Note: the PDK is modified. The flow below ran on ASAP7 with modified .lib files, in which the cells' delays, pin capacitances and power were randomly rescaled. The results are therefore not those of the original ASAP7. The other PDK files (.lef, .gds, wire RC) are unchanged.

<file path="src/rtl/ram_boot_loader.sv">
// ram_boot_loader: streams a boot image into RAM while holding the core in
// reset. Optionally zero-fills the rest of RAM, then releases the core.
// An image longer than the RAM window parks the block in ERROR.
module ram_boot_loader #(
    parameter int ADDR_WIDTH = 9,
    parameter int DATA_WIDTH = 8,
    parameter int BASE_ADDR  = 0,
    parameter int ZERO_FILL  = 0
) (
    input  logic                  main_clk,
    input  logic                  reset,
    input  logic                  start,
    input  logic                  in_valid,
    input  logic [DATA_WIDTH-1:0] in_data,
    input  logic                  in_last,
    output logic                  in_ready,
    output logic                  mem_we,
    output logic [ADDR_WIDTH-1:0] mem_addr,
    output logic [DATA_WIDTH-1:0] mem_wdata,
    output logic                  cpu_hold,
    output logic                  done,
    output logic                  error,
    output logic [ADDR_WIDTH:0]   byte_count,
    output logic [DATA_WIDTH-1:0] checksum
);

    // Number of words that fit between BASE_ADDR and the top of RAM.
    localparam logic [ADDR_WIDTH:0]   DEPTH = (ADDR_WIDTH+1)'((1 << ADDR_WIDTH) - BASE_ADDR);
    localparam logic [ADDR_WIDTH-1:0] BASE  = ADDR_WIDTH'(BASE_ADDR);
    localparam logic [ADDR_WIDTH-1:0] TOP   = '1;

    typedef enum logic [2:0] {
        IDLE  = 3'd0,
        LOAD  = 3'd1,
        FILL  = 3'd2,
        DONE  = 3'd3,
        ERROR = 3'd4
    } state_t;

    state_t                state_q, state_d;
    logic [ADDR_WIDTH:0]   byte_count_q, byte_count_d;
    logic [DATA_WIDTH-1:0] checksum_q, checksum_d;
    logic                  mem_we_q, mem_we_d;
    logic [ADDR_WIDTH-1:0] mem_addr_q, mem_addr_d;
    logic [DATA_WIDTH-1:0] mem_wdata_q, mem_wdata_d;
    logic                  in_ready_q, in_ready_d;
    logic                  cpu_hold_q, cpu_hold_d;
    logic                  done_q, done_d;
    logic                  error_q, error_d;

    logic [ADDR_WIDTH-1:0] wr_addr;
    logic                  xfer;

    assign wr_addr = BASE + byte_count_q[ADDR_WIDTH-1:0];
    assign xfer    = in_valid && (state_q == LOAD);

    // Next-state, counters and the registered write port.
    always_comb begin
        state_d      = state_q;
        byte_count_d = byte_count_q;
        checksum_d   = checksum_q;
        mem_we_d     = 1'b0;
        mem_addr_d   = mem_addr_q;
        mem_wdata_d  = mem_wdata_q;
        case (state_q)
            IDLE, DONE, ERROR: begin
                if (start) begin
                    state_d      = LOAD;
                    byte_count_d = '0;
                    checksum_d   = '0;
                end
            end
            LOAD: begin
                if (xfer) begin
                    if (byte_count_q == DEPTH) begin
                        // RAM already full: reject the word without writing.
                        state_d = ERROR;
                    end else begin
                        mem_we_d     = 1'b1;
                        mem_addr_d   = wr_addr;
                        mem_wdata_d  = in_data;
                        byte_count_d = byte_count_q + (ADDR_WIDTH+1)'(1);
                        checksum_d   = checksum_q + in_data;
                        if (in_last)
                            state_d = (ZERO_FILL != 0 && wr_addr != TOP) ? FILL : DONE;
                    end
                end
            end
            FILL: begin
                // mem_addr_q is the address being written this cycle; stay in
                // FILL until the write to the top address has been presented.
                if (mem_addr_q == TOP) begin
                    state_d = DONE;
                end else begin
                    mem_we_d    = 1'b1;
                    mem_addr_d  = mem_addr_q + ADDR_WIDTH'(1);
                    mem_wdata_d = '0;
                end
            end
            default: state_d = IDLE;
        endcase
    end

    // Status outputs are registered from the state being entered.
    always_comb begin
        in_ready_d = (state_d == LOAD);
        cpu_hold_d = (state_d != DONE);
        done_d     = (state_d == DONE);
        error_d    = (state_d == ERROR);
    end

    // Single state register for the FSM and all registered outputs.
    always_ff @(posedge main_clk or negedge reset) begin
        if (!reset) begin
            state_q      <= IDLE;
            byte_count_q <= '0;
            checksum_q   <= '0;
            mem_we_q     <= 1'b0;
            mem_addr_q   <= BASE;
            mem_wdata_q  <= '0;
            in_ready_q   <= 1'b0;
            cpu_hold_q   <= 1'b1;
            done_q       <= 1'b0;
            error_q      <= 1'b0;
        end else begin
            state_q      <= state_d;
            byte_count_q <= byte_count_d;
            checksum_q   <= checksum_d;
            mem_we_q     <= mem_we_d;
            mem_addr_q   <= mem_addr_d;
            mem_wdata_q  <= mem_wdata_d;
            in_ready_q   <= in_ready_d;
            cpu_hold_q   <= cpu_hold_d;
            done_q       <= done_d;
            error_q      <= error_d;
        end
    end

    assign in_ready   = in_ready_q;
    assign mem_we     = mem_we_q;
    assign mem_addr   = mem_addr_q;
    assign mem_wdata  = mem_wdata_q;
    assign cpu_hold   = cpu_hold_q;
    assign done       = done_q;
    assign error      = error_q;
    assign byte_count = byte_count_q;
    assign checksum   = checksum_q;

endmodule
</file>
<file path="config.mk">
export PLATFORM = asap7
export DESIGN_NAME = ram_boot_loader
export DESIGN_NICKNAME = d
export VERILOG_FILES = /design/src/rtl/ram_boot_loader.sv
export SDC_FILE = /design/constraint.sdc
export NUM_CORES = 1
export LEC_CHECK = 0
export ABC_AREA = 1
export BUFFER_PORTS_ARGS = -buffer_cell BUFx4_ASAP7_75t_R
export CELL_PAD_IN_SITES_DETAIL_PLACEMENT = 1
export CELL_PAD_IN_SITES_GLOBAL_PLACEMENT = 2
export CORE_MARGIN = 1
export CORE_UTILIZATION = 35
export CORNER = TC
export DETAILED_ROUTE_END_ITERATION = 10
export GPL_ROUTABILITY_DRIVEN = 0
export GPL_TIMING_DRIVEN = 0
export MAX_ROUTING_LAYER = M5
export PLACE_DENSITY_LB_ADDON = 0.1
export SLEW_MARGIN = 10
export SYNTH_ARGS = -nofsm -noshare
export SYNTH_HDL_FRONTEND = slang
export SYNTH_SLANG_ARGS = --single-unit
export TC_NLDM_LIB_FILES = /design/modified/asap7sc7p5t_AO_RVT_TT_nldm_211120.lib /design/modified/asap7sc7p5t_INVBUF_RVT_TT_nldm_220122.lib /design/modified/asap7sc7p5t_OA_RVT_TT_nldm_211120.lib /design/modified/asap7sc7p5t_SIMPLE_RVT_TT_nldm_211120.lib /design/modified/asap7sc7p5t_SEQ_RVT_TT_nldm_220123.lib
</file>
<file path="constraint.sdc">
# times in ps, capacitances in fF
create_clock -name main_clk -period 499 [get_ports main_clk]
set_input_delay 24.95 -clock main_clk [delete_from_list [all_inputs] [get_ports main_clk]]
set_output_delay 24.95 -clock main_clk [all_outputs]
set_load 1 [all_outputs]
</file>
<file path="asap7_excerpts/config.mk">
# Some lines of asap7/config.mk
# The design's config.mk overrides what is set with ?=.
export DONT_USE_CELLS          = *x1p*_ASAP7* *xp*_ASAP7*
export DONT_USE_CELLS          += SDF* ICG*
export PLACE_DENSITY ?= 0.60
export MIN_ROUTING_LAYER       ?= M2
export MIN_CLK_ROUTING_LAYER   ?= M4
export MAX_ROUTING_LAYER       ?= M7
</file>
<file path="asap7_excerpts/tech.lef">
# Some lines of asap7/lef/asap7_tech_1x_201209.lef
LAYER M1
  TYPE ROUTING ;
  DIRECTION VERTICAL ;
  PITCH 0.036 ;
  WIDTH 0.018 ;
END M1
LAYER M2
  TYPE ROUTING ;
  DIRECTION HORIZONTAL ;
  WIDTH 0.018 ;
  PITCH 0.045 0.036 ;
END M2
LAYER M3
  TYPE ROUTING ;
  DIRECTION VERTICAL ;
  PITCH 0.036 ;
  WIDTH 0.018 ;
END M3
LAYER M4
  TYPE ROUTING ;
  DIRECTION HORIZONTAL ;
  PITCH 0.048 ;
  WIDTH 0.024 ;
END M4
LAYER M5
  TYPE ROUTING ;
  DIRECTION VERTICAL ;
  PITCH 0.048 ;
  WIDTH 0.024 ;
END M5
LAYER M6
  TYPE ROUTING ;
  DIRECTION HORIZONTAL ;
  PITCH 0.064 ;
  WIDTH 0.032 ;
END M6
LAYER M7
  TYPE ROUTING ;
  DIRECTION VERTICAL ;
  PITCH 0.064 ;
  WIDTH 0.032 ;
  TYPE ROUTING ;
  DIRECTION VERTICAL ;
END M7
# Some lines of asap7/lef/asap7sc7p5t_28_R_1x_220121a.lef
SITE asap7sc7p5t
  CLASS CORE ;
  SIZE 0.054 BY 0.270 ;
END asap7sc7p5t
</file>
<file path="asap7_excerpts/setRC.tcl">
# Some lines of asap7/setRC.tcl
# kohm/um and fF/um, for estimates until the routed wires are extracted.
set_layer_rc -layer M2 -resistance 4.62311E-02 -capacitance 1.84542E-01
set_layer_rc -layer M3 -resistance 3.63251E-02 -capacitance 1.53955E-01
set_layer_rc -layer M4 -resistance 2.03083E-02 -capacitance 1.89434E-01
set_layer_rc -layer M5 -resistance 1.93005E-02 -capacitance 1.71593E-01
set_layer_rc -layer M6 -resistance 1.18619E-02 -capacitance 1.76146E-01
set_layer_rc -layer M7 -resistance 1.25311E-02 -capacitance 1.47030E-01
set_wire_rc -signal -resistance 3.23151E-02 -capacitance 1.73323E-01
set_wire_rc -clock -resistance 5.13971E-02 -capacitance 1.44549E-01
</file>
<file path="asap7_excerpts/modified/cells.lib">
/* modified .lib: these are not the original PDK's values */
/* Excerpt of the modified library that the flow read. It holds, for a selection of cell families,
   the type with the most instances after synthesis (run 1). Some cells of the worst setup path
   after layout (run 1) are included. Delay tables are given for some arcs of that path, cut to the
   rows and columns near its slews and loads. Where several tables fit an arc's edges, the slowest
   sets its delay; tables that set no delay on this path are left out. Further tables are examples,
   with their first few index points only. All files have the units and conditions of the first.
   Other cells, attributes and tables are omitted. */
/* /design/modified/asap7sc7p5t_AO_RVT_TT_nldm_211120.lib (modified) */
library (asap7sc7p5t_AO_RVT_TT_nldm_211120) {
  delay_model : table_lookup;
  capacitive_load_unit (1,ff);
  leakage_power_unit : "1pW";
  time_unit : "1ps";
  voltage_unit : "1V";
  nom_voltage : 0.7;
  lu_table_template (delay_template_7x7_x1) {
    variable_1 : input_net_transition;
    variable_2 : total_output_net_capacitance;
  }
  power_lut_template (power_template_7x7_x1) {
    variable_1 : input_transition_time;
    variable_2 : total_output_net_capacitance;
  }
  cell (AO21x1_ASAP7_75t_R) {
    area : 0.08748;
    leakage_power () {
      value : 77.6531;
    }
    pin (Y) {
      direction : output;
      function : "(A1 * A2) + (B)";
      max_capacitance : 46.08;
      internal_power () {
        related_pin : "B";
        when : "(!A1 * !A2)";
        rise_power (power_template_7x7_x1) {
          index_1 ("5, 10, 20");
          index_2 ("0.72, 1.44");
          values ( \
            "0.0859112, 0.0893571", \
            "0.0823752, 0.0856264", \
            "0.0789106, 0.0816507" \
          );
        }
      }
    }
    pin (A1) {
      direction : input;
      capacitance : 0.767314;
    }
    pin (A2) {
      direction : input;
      capacitance : 0.786628;
    }
    pin (B) {
      direction : input;
      capacitance : 0.787617;
    }
  }
  cell (AOI21x1_ASAP7_75t_R) {
    area : 0.11664;
    pin (Y) {
      direction : output;
      function : "(!A1 * !B) + (!A2 * !B)";
      max_capacitance : 23.04;
      timing () {
        related_pin : "B";
        timing_sense : negative_unate;
        timing_type : combinational;
        when : "(A1 * !A2)";
        cell_rise (delay_template_7x7_x1) {
          index_1 ("20, 40");
          index_2 ("1.44, 2.88, 5.76, 11.52");
          values ( \
            "17.0269, 22.3907, 33.0797, 54.3516", \
            "22.1277, 28.5826, 39.4302, 60.561" \
          );
        }
      }
    }
    pin (A1) {
      direction : input;
      capacitance : 1.53528;
    }
    pin (A2) {
      direction : input;
      capacitance : 1.32934;
    }
    pin (B) {
      direction : input;
      capacitance : 1.56543;
    }
  }
}
/* /design/modified/asap7sc7p5t_INVBUF_RVT_TT_nldm_220122.lib (modified) */
library (asap7sc7p5t_INVBUF_RVT_TT_nldm_211120) {
  lu_table_template (delay_template_7x7_x1) {
    variable_1 : input_net_transition;
    variable_2 : total_output_net_capacitance;
  }
  power_lut_template (power_template_7x7_x1) {
    variable_1 : input_transition_time;
    variable_2 : total_output_net_capacitance;
  }
  cell (BUFx6f_ASAP7_75t_R) {
    area : 0.1458;
    leakage_power () {
      value : 372.438;
    }
    pin (Y) {
      direction : output;
      function : "A";
      max_capacitance : 184.32;
      timing () {
        related_pin : "A";
        timing_sense : positive_unate;
        timing_type : combinational;
        cell_fall (delay_template_7x7_x1) {
          index_1 ("20, 40");
          index_2 ("2.88, 5.76, 11.52");
          values ( \
            "32.9536, 36.3923, 42.2324", \
            "42.2742, 45.8836, 51.9265" \
          );
        }
      }
    }
    pin (A) {
      direction : input;
      capacitance : 1.23896;
    }
  }
  cell (INVx1_ASAP7_75t_R) {
    area : 0.04374;
    leakage_power () {
      value : 37.8575;
    }
    pin (Y) {
      direction : output;
      function : "!A";
      max_capacitance : 46.08;
      internal_power () {
        related_pin : "A";
        rise_power (power_template_7x7_x1) {
          index_1 ("5, 10, 20");
          index_2 ("0.72, 1.44");
          values ( \
            "0.122792, 0.126005", \
            "0.117399, 0.12043", \
            "0.115509, 0.117425" \
          );
        }
      }
    }
    pin (A) {
      direction : input;
      capacitance : 0.836903;
    }
  }
  cell (INVx2_ASAP7_75t_R) {
    area : 0.05832;
    pin (Y) {
      direction : output;
      function : "!A";
      max_capacitance : 92.16;
      timing () {
        related_pin : "A";
        timing_sense : negative_unate;
        timing_type : combinational;
        cell_fall (delay_template_7x7_x1) {
          index_1 ("40, 80");
          index_2 ("2.88, 5.76");
          values ( \
            "20.9024, 29.3201", \
            "27.7164, 39.495" \
          );
        }
      }
    }
    pin (A) {
      direction : input;
      capacitance : 1.61029;
    }
  }
}
/* /design/modified/asap7sc7p5t_OA_RVT_TT_nldm_211120.lib (modified) */
library (asap7sc7p5t_OA_RVT_TT_nldm_211120) {
  lu_table_template (delay_template_7x7_x1) {
    variable_1 : input_net_transition;
    variable_2 : total_output_net_capacitance;
  }
  cell (OAI21x1_ASAP7_75t_R) {
    area : 0.11664;
    leakage_power () {
      value : 78.4476;
    }
    pin (Y) {
      direction : output;
      function : "(!A1 * !A2) + (!B)";
      max_capacitance : 46.08;
      timing () {
        related_pin : "B";
        timing_sense : negative_unate;
        timing_type : combinational;
        when : "(!A1 * A2)";
        cell_rise (delay_template_7x7_x1) {
          index_1 ("10, 20, 40");
          index_2 ("0.72, 1.44");
          values ( \
            "10.9476, 13.2845", \
            "14.487, 17.6782", \
            "19.2711, 23.8175" \
          );
        }
      }
    }
    pin (A1) {
      direction : input;
      capacitance : 1.0679;
    }
    pin (A2) {
      direction : input;
      capacitance : 0.914397;
    }
    pin (B) {
      direction : input;
      capacitance : 1.20066;
    }
  }
}
/* /design/modified/asap7sc7p5t_SIMPLE_RVT_TT_nldm_211120.lib (modified) */
library (asap7sc7p5t_SIMPLE_RVT_TT_nldm_211120) {
  lu_table_template (delay_template_7x7_x1) {
    variable_1 : input_net_transition;
    variable_2 : total_output_net_capacitance;
  }
  cell (AND2x2_ASAP7_75t_R) {
    area : 0.08748;
    leakage_power () {
      value : 85.378;
    }
    pin (Y) {
      direction : output;
      function : "(A * B)";
      max_capacitance : 92.16;
    }
    pin (A) {
      direction : input;
      capacitance : 0.710489;
    }
    pin (B) {
      direction : input;
      capacitance : 0.773693;
    }
  }
  cell (AND3x4_ASAP7_75t_R) {
    area : 0.20412;
    pin (Y) {
      direction : output;
      function : "(A * B * C)";
      max_capacitance : 184.32;
      timing () {
        related_pin : "A";
        timing_sense : positive_unate;
        timing_type : combinational;
        cell_fall (delay_template_7x7_x1) {
          index_1 ("10, 20, 40, 80");
          index_2 ("2.88, 5.76");
          values ( \
            "27.1462, 30.855", \
            "31.0872, 34.7819", \
            "38.7107, 42.389", \
            "50.1537, 54.1638" \
          );
        }
      }
    }
    pin (A) {
      direction : input;
      capacitance : 1.46252;
    }
    pin (B) {
      direction : input;
      capacitance : 1.40068;
    }
    pin (C) {
      direction : input;
      capacitance : 1.44764;
    }
  }
  cell (FAx1_ASAP7_75t_R) {
    area : 0.20412;
    leakage_power () {
      value : 184.604;
    }
    pin (CON) {
      direction : output;
      function : "(!A * !B) + (!A * !CI) + (!B * !CI)";
      max_capacitance : 46.08;
      timing () {
        related_pin : "A";
        timing_sense : negative_unate;
        timing_type : combinational;
        cell_rise (delay_template_7x7_x1) {
          index_1 ("5, 10, 20");
          index_2 ("0.72, 1.44");
          values ( \
            "19.235, 24.8775", \
            "20.8372, 26.5336", \
            "23.7042, 29.3934" \
          );
        }
      }
    }
    pin (SN) {
      direction : output;
      function : "(A * B * !CI) + (A * !B * CI) + (!A * B * CI) + (!A * !B * !CI)";
      max_capacitance : 46.08;
    }
    pin (A) {
      direction : input;
      capacitance : 2.0462;
    }
    pin (B) {
      direction : input;
      capacitance : 2.23632;
    }
    pin (CI) {
      direction : input;
      capacitance : 1.6738;
    }
  }
  cell (NAND2x1_ASAP7_75t_R) {
    area : 0.08748;
    leakage_power () {
      value : 68.4266;
    }
    pin (Y) {
      direction : output;
      function : "(!A) + (!B)";
      max_capacitance : 46.08;
      timing () {
        related_pin : "B";
        timing_sense : negative_unate;
        timing_type : combinational;
        cell_fall (delay_template_7x7_x1) {
          index_1 ("20, 40, 80");
          index_2 ("0.72, 1.44");
          values ( \
            "11.7482, 15.0751", \
            "14.8393, 19.4341", \
            "18.3783, 24.5961" \
          );
        }
      }
    }
    pin (A) {
      direction : input;
      capacitance : 0.960478;
    }
    pin (B) {
      direction : input;
      capacitance : 0.960621;
    }
  }
  cell (NOR2x1_ASAP7_75t_R) {
    area : 0.08748;
    leakage_power () {
      value : 53.3408;
    }
    pin (Y) {
      direction : output;
      function : "(!A * !B)";
      max_capacitance : 46.08;
      timing () {
        related_pin : "A";
        timing_sense : negative_unate;
        timing_type : combinational;
        cell_rise (delay_template_7x7_x1) {
          index_1 ("5, 10");
          index_2 ("0.72, 1.44");
          values ( \
            "14.434, 18.7974", \
            "16.7724, 21.1703" \
          );
        }
      }
    }
    pin (A) {
      direction : input;
      capacitance : 1.43194;
    }
    pin (B) {
      direction : input;
      capacitance : 1.45457;
    }
  }
  cell (OR3x1_ASAP7_75t_R) {
    area : 0.08748;
    leakage_power () {
      value : 48.4054;
    }
    pin (Y) {
      direction : output;
      function : "(A) + (B) + (C)";
      max_capacitance : 46.08;
      timing () {
        related_pin : "A";
        timing_sense : positive_unate;
        timing_type : combinational;
        cell_rise (delay_template_7x7_x1) {
          index_1 ("5, 10");
          index_2 ("0.72, 1.44, 2.88");
          values ( \
            "12.9056, 15.874, 21.5153", \
            "14.531, 17.4939, 23.144" \
          );
        }
      }
    }
    pin (A) {
      direction : input;
      capacitance : 0.615169;
    }
    pin (B) {
      direction : input;
      capacitance : 0.575184;
    }
    pin (C) {
      direction : input;
      capacitance : 0.575482;
    }
  }
  cell (TIEHIx1_ASAP7_75t_R) {
    area : 0.04374;
    leakage_power () {
      value : 0.534868;
    }
    pin (H) {
      direction : output;
      function : "1";
    }
  }
  cell (XOR2x2_ASAP7_75t_R) {
    area : 0.16038;
    leakage_power () {
      value : 203.401;
    }
    pin (Y) {
      direction : output;
      function : "(A * !B) + (!A * B)";
      max_capacitance : 92.16;
      timing () {
        related_pin : "A";
        timing_sense : positive_unate;
        timing_type : combinational;
        when : "!B";
        cell_rise (delay_template_7x7_x1) {
          index_1 ("5, 10");
          index_2 ("1.44, 2.88, 5.76");
          values ( \
            "23.5173, 27.5057, 34.3412", \
            "24.7488, 28.7345, 35.5699" \
          );
        }
      }
    }
    pin (A) {
      direction : input;
      capacitance : 1.00371;
    }
    pin (B) {
      direction : input;
      capacitance : 1.05951;
    }
  }
}
/* /design/modified/asap7sc7p5t_SEQ_RVT_TT_nldm_220123.lib (modified) */
library (asap7sc7p5t_SEQ_RVT_TT_nldm_220123) {
  lu_table_template (delay_template_7x7) {
    variable_1 : input_net_transition;
    variable_2 : total_output_net_capacitance;
  }
  power_lut_template (passive_power_template_7x1) {
    variable_1 : input_transition_time;
  }
  cell (DFFASRHQNx1_ASAP7_75t_R) {
    area : 0.37908;
    leakage_power () {
      value : 213.531;
    }
    pin (QN) {
      direction : output;
      function : "IQN";
      max_capacitance : 46.08;
      timing () {
        related_pin : "CLK";
        timing_sense : non_unate;
        timing_type : rising_edge;
        cell_rise (delay_template_7x7) {
          index_1 ("40, 80");
          index_2 ("2.88, 5.76");
          values ( \
            "125.609, 149.027", \
            "138.727, 162.145" \
          );
        }
      }
    }
    pin (CLK) {
      direction : input;
      capacitance : 0.532334;
      internal_power () {
        when : "(!D * !RESETN * !SETN * !QN)";
        rise_power (passive_power_template_7x1) {
          index_1 ("5, 10, 20");
          values ( \
            "0.149528, 0.1479, 0.145168" \
          );
        }
      }
    }
    pin (D) {
      direction : input;
      capacitance : 0.645931;
    }
    pin (RESETN) {
      direction : input;
      capacitance : 0.850758;
    }
    pin (SETN) {
      direction : input;
      capacitance : 1.24137;
    }
    ff (IQN,IQNN) {
      clear : "!SETN";
      clocked_on : "CLK";
      next_state : "!D";
      preset : "!RESETN";
    }
  }
}
</file>
(results with the modified .lib)
; ---- Cells and area after synthesis (run 1), for the excerpt's cell types
[synth_cells_by_type]
columns = cell, n, area_um2
row1 = INVx1, 51, 2.231
row2 = DFFASRHQNx1, 42, 15.921
row3 = AO21x1, 36, 3.149
row4 = NAND2x1, 21, 1.837
row5 = AOI21x1, 19, 2.216
row6 = AND2x2, 17, 1.487
row7 = OAI21x1, 15, 1.750
row8 = OR3x1, 14, 1.225
row9 = XOR2x2, 8, 1.283
row10 = NOR2x1, 6, 0.525
row11 = BUFx6f, 4, 0.583
row12 = INVx2, 4, 0.233
row13 = FAx1, 2, 0.408
row14 = AND3x4, 1, 0.204
row15 = TIEHIx1, 1, 0.044
row16 = other types (19), 61, 6.692
row17 = total, 302, 39.789

; ---- Slew, load and delay along the final worst setup path (run 1)
; Extracted parasitics: loads include the wires, and delays are computed at the effective capacitance, not at the whole load.
[layout_launch]
path_kind = register to register
launch_clock_arrival_ps = 94.3
[layout_path_arcs]
columns = cell, arc, edges, wire_delay_in_ps, in_slew_ps, fanout, output_load_fF, cell_delay_ps
row1 = DFFASRHQNx1, CLK->QN, rise->rise, 0.0, 67.8, 3, 3.43, 139.0
row2 = INVx2, A->Y, rise->fall, 0.5, 74.4, 4, 4.25, 32.0
row3 = AND3x4, A->Y, fall->fall, 0.2, 39.0, 3, 3.10, 38.5
row4 = NAND2x1, B->Y, fall->rise, 0.4, 15.6, 3, 3.88, 28.7
row5 = AOI21x1, B->Y, rise->fall, 0.2, 48.4, 2, 2.41, 21.7
row6 = BUFx6f, A->Y, fall->fall, 0.1, 24.6, 10, 10.89, 43.0
row7 = AOI21x1, B->Y, fall->rise, 0.7, 28.9, 3, 3.55, 27.5
row8 = BUFx6f, A->Y, rise->rise, 0.4, 40.5, 10, 11.32, 48.1
row9 = NAND2x1, B->Y, rise->fall, 1.6, 34.7, 1, 1.36, 17.7
row10 = OAI21x1, B->Y, fall->rise, 0.1, 21.0, 1, 0.76, 14.9
[layout_path_end]
arrival_ps = 509.7
required_ps = 563.4
slack_ps = 53.6

(results with the modified .lib)
==> flow_summary.ini, run 1 <==
[floorplan]
rows = 39
die_y_um = 12.7
ios = 53
start_util_pct = 35.7
core_um2 = 111
die_area_um2 = 160
die_x_um = 12.7

[setup_path]
end_kind = flip-flop
start_kind = flip-flop
crit_arrival_ps = 510
crit_type = flip-flop to flip-flop
critPathMaxFanout = 10
required_ps = 563

[drt]
drt-total-wl_um = 917
routed_via_density = 5.98
vias = 3054
drc_errors = 0
wl_m4_um = 45
drtAntennaViolNets = 0
firstDrtPassIters = 2
wl_per_cell_um = 1.79
dr_wl_m3_um = 434
drt_iter0_markers = 65
wirelength_m2_um = 404

[cts]
path_clk_slew_ps = 68
cts_buffer_depth = 2
cts_buffers = 5
clkLatencyLatePin_ps = 95
post-cts-setup-buffer-count = 0
cts_tree = built
numClockSinks = 42
cts_hold_buf = 28
htreeDepth = 2
cts_root_buffer = BUFx2

[global_routing]
overflow = 0
grt_pass1_wl_mm = 1.51
grt_pass1_vias = 3037
track_usage_pct = 9.49
grt_max_degree = 42

[sta]
finalSetupViolCount = 0
setup_ws_ps = 53.6
relSlewSlack_pct = 66.2
fin_hold_ws_ps = 9.39
slew_violations = 0
rsz0062_at_grt = false
finalHoldViolations = 0
fmax_mhz = 2250
finalCritPeriodShare_pct = 89.3
max_slew.worst_pin.slew_ps = 108
min_period_ps = 445
fin_tns_setup_ps = 0
finClkSkew_ps = 8.92

[place]
port_buffers = 52
place_ws_ps = 68.9
hpwl_um = 694

[final_layout]
final_common_cell = BUFx4
num_antenna_cells = 0
layout-drive-gt1-share_pct = 35.8
area_delta_synth_final_pct = 30.8
finish.net_count = 447
layout_common_cells = 52 x BUFx4, 51 x INVx1, 42 x DFFASRHQNx1, 42 x TIEHIx1, 39 x BUFx2

[logic_synthesis]
yosysWarnings = 1
syn_inst = 302
syn_area_per_cell_um2 = 0.132
seq_area_frac_synth_pct = 40.0
ys_types = 34
ys_seq_elements = 42
synth_area_um2 = 39.8

[status]
outcome = finished, final reports clean

[run]
cap_violations = 0

[power_and_ir_drop]
pwr_density_cell_nw_per_um2 = 8530
p_total_mw = 0.444
p_leak_nw = 30.9
irDropWorstVdd_mv = 2.81

[hold_path]
min_path_type = primary input to flip-flop
## final cells by class
type | count | area [um2]
Buffer | 12 | 1.36
Clock buffer | 7 | 0.510
Clock inverter | 1 | 0.0729
Fill cell | 801 | 59.4
Inverter | 56 | 2.54
Multi-Input combinational cell | 191 | 19.9
Sequential cell | 42 | 15.9
Tap cell | 78 | 2.27
Tie cell | 42 | 1.84
Timing Repair Buffer | 82 | 7.60
## report_power, final
group / internal, mW / total (mW) / switching (mW)
clock network: 0.0120 / 0.0491 / 0.0371
registers: 0.0691 / 0.0922 / 0.0230
logic: 0.118 / 0.302 / 0.184
## cell usage after synthesis
cell         number  area share (%)
AND2x2           17             3.7
AND3x1           17             3.7
AND3x4            1            0.51
AND4x2            2            0.59
AO21x1           36             7.9
AO21x2            1            0.26
AO22x1            3            0.99
AO31x2            2             1.2
AOI21x1          19             5.6
AOI22x1           1            0.37
BUFx2             3            0.55
BUFx3             1            0.22
BUFx4f            4             1.2
BUFx6f            4             1.5
DFFASRHQNx1      42              40
FAx1              2             1.0
INVx1            51             5.6
INVx2             4            0.59
INVx3             1            0.18
MAJx2             2            0.66
NAND2x1          21             4.6
NAND2x2           1            0.37
NAND3x1           1            0.40
NOR2x1            6             1.3
OA211x2           1            0.29
OA21x2            5             1.3
OAI21x1          15             4.4
OAI22x1           2            0.73
OR2x2             5             1.1
OR3x1            14             3.1
OR4x1             6             1.5
TIEHIx1           1            0.11
XNOR2x2           3             1.2
XOR2x2            8             3.2
## flip-flops by register name, indices dropped and copies added (netlist names), 2 cells and up
signal	count
byte_count	10
checksum	8
state_q	2
mem_addr	9
mem_wdata	8
## final timing paths
path | from | to | slack, ps | cells past startpoint
setup / recovery | state_q[0]$_DFF_PN0_ | mem_addr[0]$_DFFE_PN0P_ | 54 | 9
hold reg to reg | checksum[0]$_DFFE_PN0P_ | checksum[0]$_DFFE_PN0P_ | 92 | 1
hold / removal | in_last | in_ready$_DFF_PN0_ | 9 | 5
max in group asynchronous | reset | mem_wdata[5]$_DFFE_PN0P_ | 418 | 5
min in group asynchronous | reset | cpu_hold$_DFF_PN1_ | 10 | 5
setup reg to reg | state_q[0]$_DFF_PN0_ | mem_addr[0]$_DFFE_PN0P_ | 54 | 9
## through the flow
step           instances  util, %  cell area, um2
6_report             511     46.7            52.0
5_1_grt              511     46.7            52.0
4_1_cts              509     46.6            51.9
3_5_place_dp         473     44.1            49.2
3_3_place_gp         473     44.1            49.2
2_1_floorplan        343        -            41.6
## layer usage
layer	track usage (%)	up-vias	share of wire [%]
M7	-	-	0
M6	-	0	0
M5	2.18	0	3.5
M4	1.84	42	4.9
M3	14.3	112	47
M2	17.3	1705	44
M1	-	1195	-
## worst max-delay path: stages (launching register included)
cell	delay (ps)
DFFASRHQNx1	139
INVx2	32
AND3x4	38
NAND2x1	29
AOI21x1	22
BUFx6f	43
AOI21x1	27
BUFx6f	48
NAND2x1	18
OAI21x1	15
## cell families (layout without fill, tap and decap cells)
group,Yosys count,count (layout),share of synthesized area [%]
adders and majority gates,4,4,1.69
other,1,42,0.110
DFF,42,42,40.0
AOI/OAI and AO/OA,85,85,23.0
buffers and inverters,68,158,9.78
and+or+nand+nor,91,91,21.0
xor gates and xnor gates,11,11,4.43
Note: power is estimated with default switching activity, not from simulation.
==> inputs of run 2 (changes only) <==
--- a/config.mk
+++ b/config.mk
@@ -12,3 +12,3 @@
 export CORE_MARGIN = 1
-export CORE_UTILIZATION = 35
+export CORE_UTILIZATION = 33
 export CORNER = TC
==> constraint.sdc (replaced) <==
# times in ps, capacitances in fF
create_clock -name main_clk -period 390 [get_ports main_clk]
set_input_delay 19.5 -clock main_clk [delete_from_list [all_inputs] [get_ports main_clk]]
set_output_delay 19.5 -clock main_clk [all_outputs]
set_load 10 [all_outputs]
(results with the modified .lib)
==> flow_summary.ini, run 2 (synthesis results as in run 1) <==
[drt]
drc_errors = 0
wl_per_cell_um = 1.80
drtAntennaViolNets = 0
routed_via_density = 5.88
drt_iter0_markers = 20
firstDrtPassIters = 2
drt-total-wl_um = 991
vias = 3246

[sta]
fmax_mhz = 2440
finalCritPeriodShare_pct = 105
slew_violations = 0
setup_ws_ps = -20.4
relSlewSlack_pct = 67.5
min_period_ps = 410
fin_hold_ws_ps = 3.95
max_slew.worst_pin.slew_ps = 104
finalHoldViolations = 0
finClkSkew_ps = 6.05
finalSetupViolCount = 18
rsz0062_at_grt = true

[final_layout]
area_delta_synth_final_pct = 44.5
layout-drive-gt1-share_pct = 45.6
num_antenna_cells = 0
fin_area_um2 = 57.5
multi_input_area_um2 = 20.6
layout_common_cells = 54 x BUFx4, 42 x INVx1, 42 x DFFASRHQNx1, 42 x TIEHIx1, 39 x BUFx3
stdcell_count = 552
fillCellCount = 839
seqCellArea_um2 = 15.9
largest_reg_flops = 10
final_common_cell = BUFx4
finish.net_count = 486

[setup_path]
end_kind = flip-flop
crit_type = flip-flop to flip-flop
crit_family = flip-flops
crit_slowest_cell = DFFASRHQNx1
required_ps = 468
start_kind = flip-flop
critPathMaxFanout = 3
path_cells = INVx2, AND2x4, FAx1, INVx1, FAx1, INVx1, AND2x2, NOR2x1, OA21x2, AO21x1
critPathMaxStageDelay_ps = 122
crit_buf_inv = 3
crit_arrival_ps = 488

[cts]
path_clk_slew_ps = 43
cts_tree = built
cts_buffers = 5
cts_buffer_depth = 2
htreeDepth = 2
clkLatencyLatePin_ps = 95
cts_root_buffer = BUFx4
numClockSinks = 42

[place]
port_buffers = 52
hpwl_um = 700
dpl-instance-area_um2 = 50.3
dp_cells = 475

[global_routing]
overflow = 0
track_usage_pct = 9.62
grt_pass1_vias = 3177
grt_max_degree = 42
grt_pass1_wl_mm = 1.57

[hold_path]
min_path_type = primary input to flip-flop

[floorplan]
start_util_pct = 33.8
core_um2 = 118
die_area_um2 = 168
rows = 40
die_x_um = 13.0
die_y_um = 13.0
ios = 53

[power_and_ir_drop]
pwr_density_cell_nw_per_um2 = 13800
irDropWorstVdd_mv = 6.43
p_total_mw = 0.794
p_leak_nw = 39.9

[run]
cap_violations = 0

[status]
violations = setup timing
outcome = complete, but fails checks
==> run 2: cell types whose count changed in the layout (fill, tap and decap cells not counted), moves of 7 or more <==
cell and delta:
NAND2x1 -7, INVx2 +8, BUFx2 -13, BUFx6f +11, NAND2x2 +7, BUFx3 +38, INVx1 -9
==> run 2: path summary, 6_finish.rpt <==
kind	from	to	slack [ps]	cells past startpoint
worst max-delay path	checksum[0]$_DFFE_PN0P_	checksum[3]$_DFFE_PN0P_	-20	10
min in group asynchronous	reset	cpu_hold$_DFF_PN1_	6	5
worst min-delay path	in_data[7]	checksum[7]$_DFFE_PN0P_	4	5
worst min register to register	checksum[2]$_DFFE_PN0P_	checksum[2]$_DFFE_PN0P_	95	1
max in group asynchronous	reset	mem_addr[1]$_DFFE_PN0P_	313	5
worst max register to register	checksum[0]$_DFFE_PN0P_	checksum[3]$_DFFE_PN0P_	-20	10
==> run 2: per-layer routing <==
metal  routed length (um)  vias to the layer above  part of all wire, %  track usage, %
M6                      0                        0                    0               -
M2                    423                     1829                   43            17.3
M3                    489                      104                   49            15.0
M7                      0                        -                    0               -
M5                     30                        0                  3.0            1.95
M1                      -                     1273                    -               -
M4                     48                       40                  4.8            1.65
==> run 2: timing repair <==
action                                 in CTS  in global routing
cloned                                      3                  0
endpoints found under the hold margin      63                  0
setup buffers                              27                 13
pin swaps                                  11                 15
setup endpoints to repair                  37                 38
hold buffers                               27                  0
==> run 2: per-stage QoR <==
step	util (%)	setup TNS (ps)	setup WS (ps)
floorplan	-	-829	-64.8
global placement	42.7	-621	-43.4
detailed placement	42.7	-636	-44.3
CTS	47.8	-228	-23.8
global route	48.8	-505	-36.0
finish	48.8	-207	-20.4
==> run 2: cell type report <==
type                       instances  share of cell area, %
buffer                            11                   2.89
clock buffer                       5                  0.888
clock inverter                     3                  0.330
inverter                          56                   4.79
multi-input combinational        191                   35.9
sequential                        42                   27.7
tap                               80                   4.06
tie                               42                   3.20
timing repair buffer             122                   20.3
==> run 2: power breakdown <==
part,internal [mW],switching (mW),leakage [nW]
combinational,0.211,0.399,34.3
clock,0.0206,0.0495,0.676
sequential,0.0884,0.0257,4.87
total,0.320,0.474,39.9
==> run 2: worst min-delay path, delay by kind of cell <==
family                 cells  cell delay, ps
buffers and inverters      2              57
AO/OA/AOI/OAI              2              29
XOR/XNOR                   1              29
==> inputs of run 3 (changes only) <==
PLACE_DENSITY = 0.81   (was default)
PLACE_DENSITY_LB_ADDON = default   (was 0.1)
clock period = 355 ps   (was 390 ps; I/O delays follow)
(results with the modified .lib)
==> flow_summary.ini, run 3 (synthesis results as in run 1) <==
[cts]
cts_buffers = 5
cts_root_buffer = BUFx4
clkLatencyLatePin_ps = 95
path_clk_slew_ps = 43
numClockSinks = 42
cts_tree = built
cts_buffer_depth = 2
htreeDepth = 2

[drt]
vias = 3380
wl_per_cell_um = 1.79
drt_iter0_markers = 42
drt-total-wl_mm = 1.03
drtAntennaViolNets = 0
dr_wl_m3_um = 517
drc_errors = 0
firstDrtPassIters = 2
wl_m4_um = 52
wirelength_m2_um = 426
routed_via_density = 5.87

[hold_path]
hold_start = in_last
min_path_type = primary input to flip-flop
min_to = in_ready$_DFF_PN0_
whs_path_depth = 5

[global_routing]
grt_pass1_wl_mm = 1.61
overflow = 0
grt_pass1_vias = 3344
grt_max_degree = 42
track_usage_pct = 9.86

[setup_path]
crit_slowest_cell = DFFASRHQNx1
crit_family = flip-flops
critPathMaxStageDelay_ps = 143
path_cells = AND3x4, NAND2x2, AOI21x1, BUFx6f, AOI21x1, BUFx6f, NAND2x2, OAI21x1
critPathMaxFanout = 5
r2r-start = error$_DFF_PN0_
crit_arrival_ps = 479
start_kind = flip-flop
r2r_slack_ps = -58
crit_buf_inv = 2
r2r-end = mem_addr[4]$_DFFE_PN0P_
required_ps = 420
crit_type = flip-flop to flip-flop
rr_worst_depth = 8
end_kind = flip-flop

[floorplan]
start_util_pct = 33.8
rows = 40
die_y_um = 13.0
ios = 53
die_area_um2 = 168
core_um2 = 118
die_x_um = 13.0

[sta]
fmax_mhz = 2420
finalCritPeriodShare_pct = 116
finClkSkew_ps = 6.00
relSlewSlack_pct = 66.0
finalSetupViolCount = 44
min_period_ps = 413
finalHoldViolations = 0
slew_violations = 0
rsz0062_at_grt = true
setup_ws_ps = -58.1
fin_tns_setup_ps = -1597
max_slew.worst_pin.slew_ps = 109

[final_layout]
multi_input_area_um2 = 20.8
fillCellCount = 854
layout_common_cells = 57 x BUFx3, 42 x DFFASRHQNx1, 42 x TIEHIx1
final_common_cell = BUFx3
layout-drive-gt1-share_pct = 51.0
num_antenna_cells = 0
seqCellArea_um2 = 15.9
finish.net_count = 510
area_delta_synth_final_pct = 56.8
largest_reg_flops = 10

[place]
port_buffers = 52
hpwl_um = 700
place_ws_ps = -83.0

[power_and_ir_drop]
pwr_density_cell_nw_per_um2 = 15300
irDropWorstVdd_mv = 7.89
p_leak_nw = 50.0

[status]
violations = setup timing
outcome = complete, but fails checks

[run]
cap_violations = 0
-- run 3: changes by cell type in the layout (fill, tap and decap cells not counted), sizes merged --
cell | before | now
INV | 59 | 57
BUF | 138 | 164
-- run 3: where the power goes --
part           switching [mW]  internal (mW)
clock                  0.0542         0.0463
sequential             0.0268         0.0973
combinational           0.461          0.268
total                   0.542          0.412
-- run 3: per-layer routing --
metal / global-route usage [%] / part of all wire, %
M2: 17.5 / 41
M3: 15.6 / 50
M4: 1.32 / 5.0
M5: 2.35 / 3.3
M6: - / 0
M7: - / 0
-- run 3: repair_timing --
item	in CTS	in global routing
pin swaps	27	9
hold buffers	27	0
setup endpoints to repair	59	56
hold endpoints to repair	63	0
setup buffers	42	20
cloned	3	2
-- run 3: how the worst max path moves through the flow --
stage	startpoint	end	slack [ps]	cells past startpoint
after floorplan	checksum[0]$_DFFE_PN0P_	checksum[3]$_DFFE_PN0P_	-100	10
after global placement	byte_count[1]$_DFFE_PN0P_	mem_addr[4]$_DFFE_PN0P_	-80	8
after detailed placement	byte_count[1]$_DFFE_PN0P_	mem_addr[4]$_DFFE_PN0P_	-83	8
after CTS	byte_count[0]$_DFFE_PN0P_	mem_addr[0]$_DFFE_PN0P_	-57	9
after global routing	byte_count[0]$_DFFE_PN0P_	mem_addr[4]$_DFFE_PN0P_	-69	9
final	error$_DFF_PN0_	mem_addr[4]$_DFFE_PN0P_	-58	8
-- run 3: through the flow --
stage               hold WS [ps]  cells  instance area (um2)  util [%]  total power, mW
finish                      6.25    576                 62.4      53.0            0.953
global route                3.63    576                 62.4      53.0            0.994
CTS                         4.01    554                 59.5      50.5            0.926
detailed placement          48.3    475                 50.5      42.9            0.728
global placement            47.9    475                 50.5      42.9            0.723
floorplan                  -26.5    343                 42.9         -            0.622
-- run 3: worst min-delay path, stage by stage --
cell and delay (ps):
BUFx2 21, BUFx4 36, BUFx2 29, AO21x2 25
AOI21x1 9
-- run 3: area by class of cell --
cell class | instances | share of cell area, %
plain buffers | 11 | 3.13
clock buffers | 7 | 1.71
clock inverters | 1 | 0.0935
inverters | 56 | 4.79
multi-input cells | 191 | 33.3
flip-flops and latches | 42 | 25.5
well taps | 80 | 3.74
tie cells | 42 | 2.94
repair buffers | 146 | 24.7
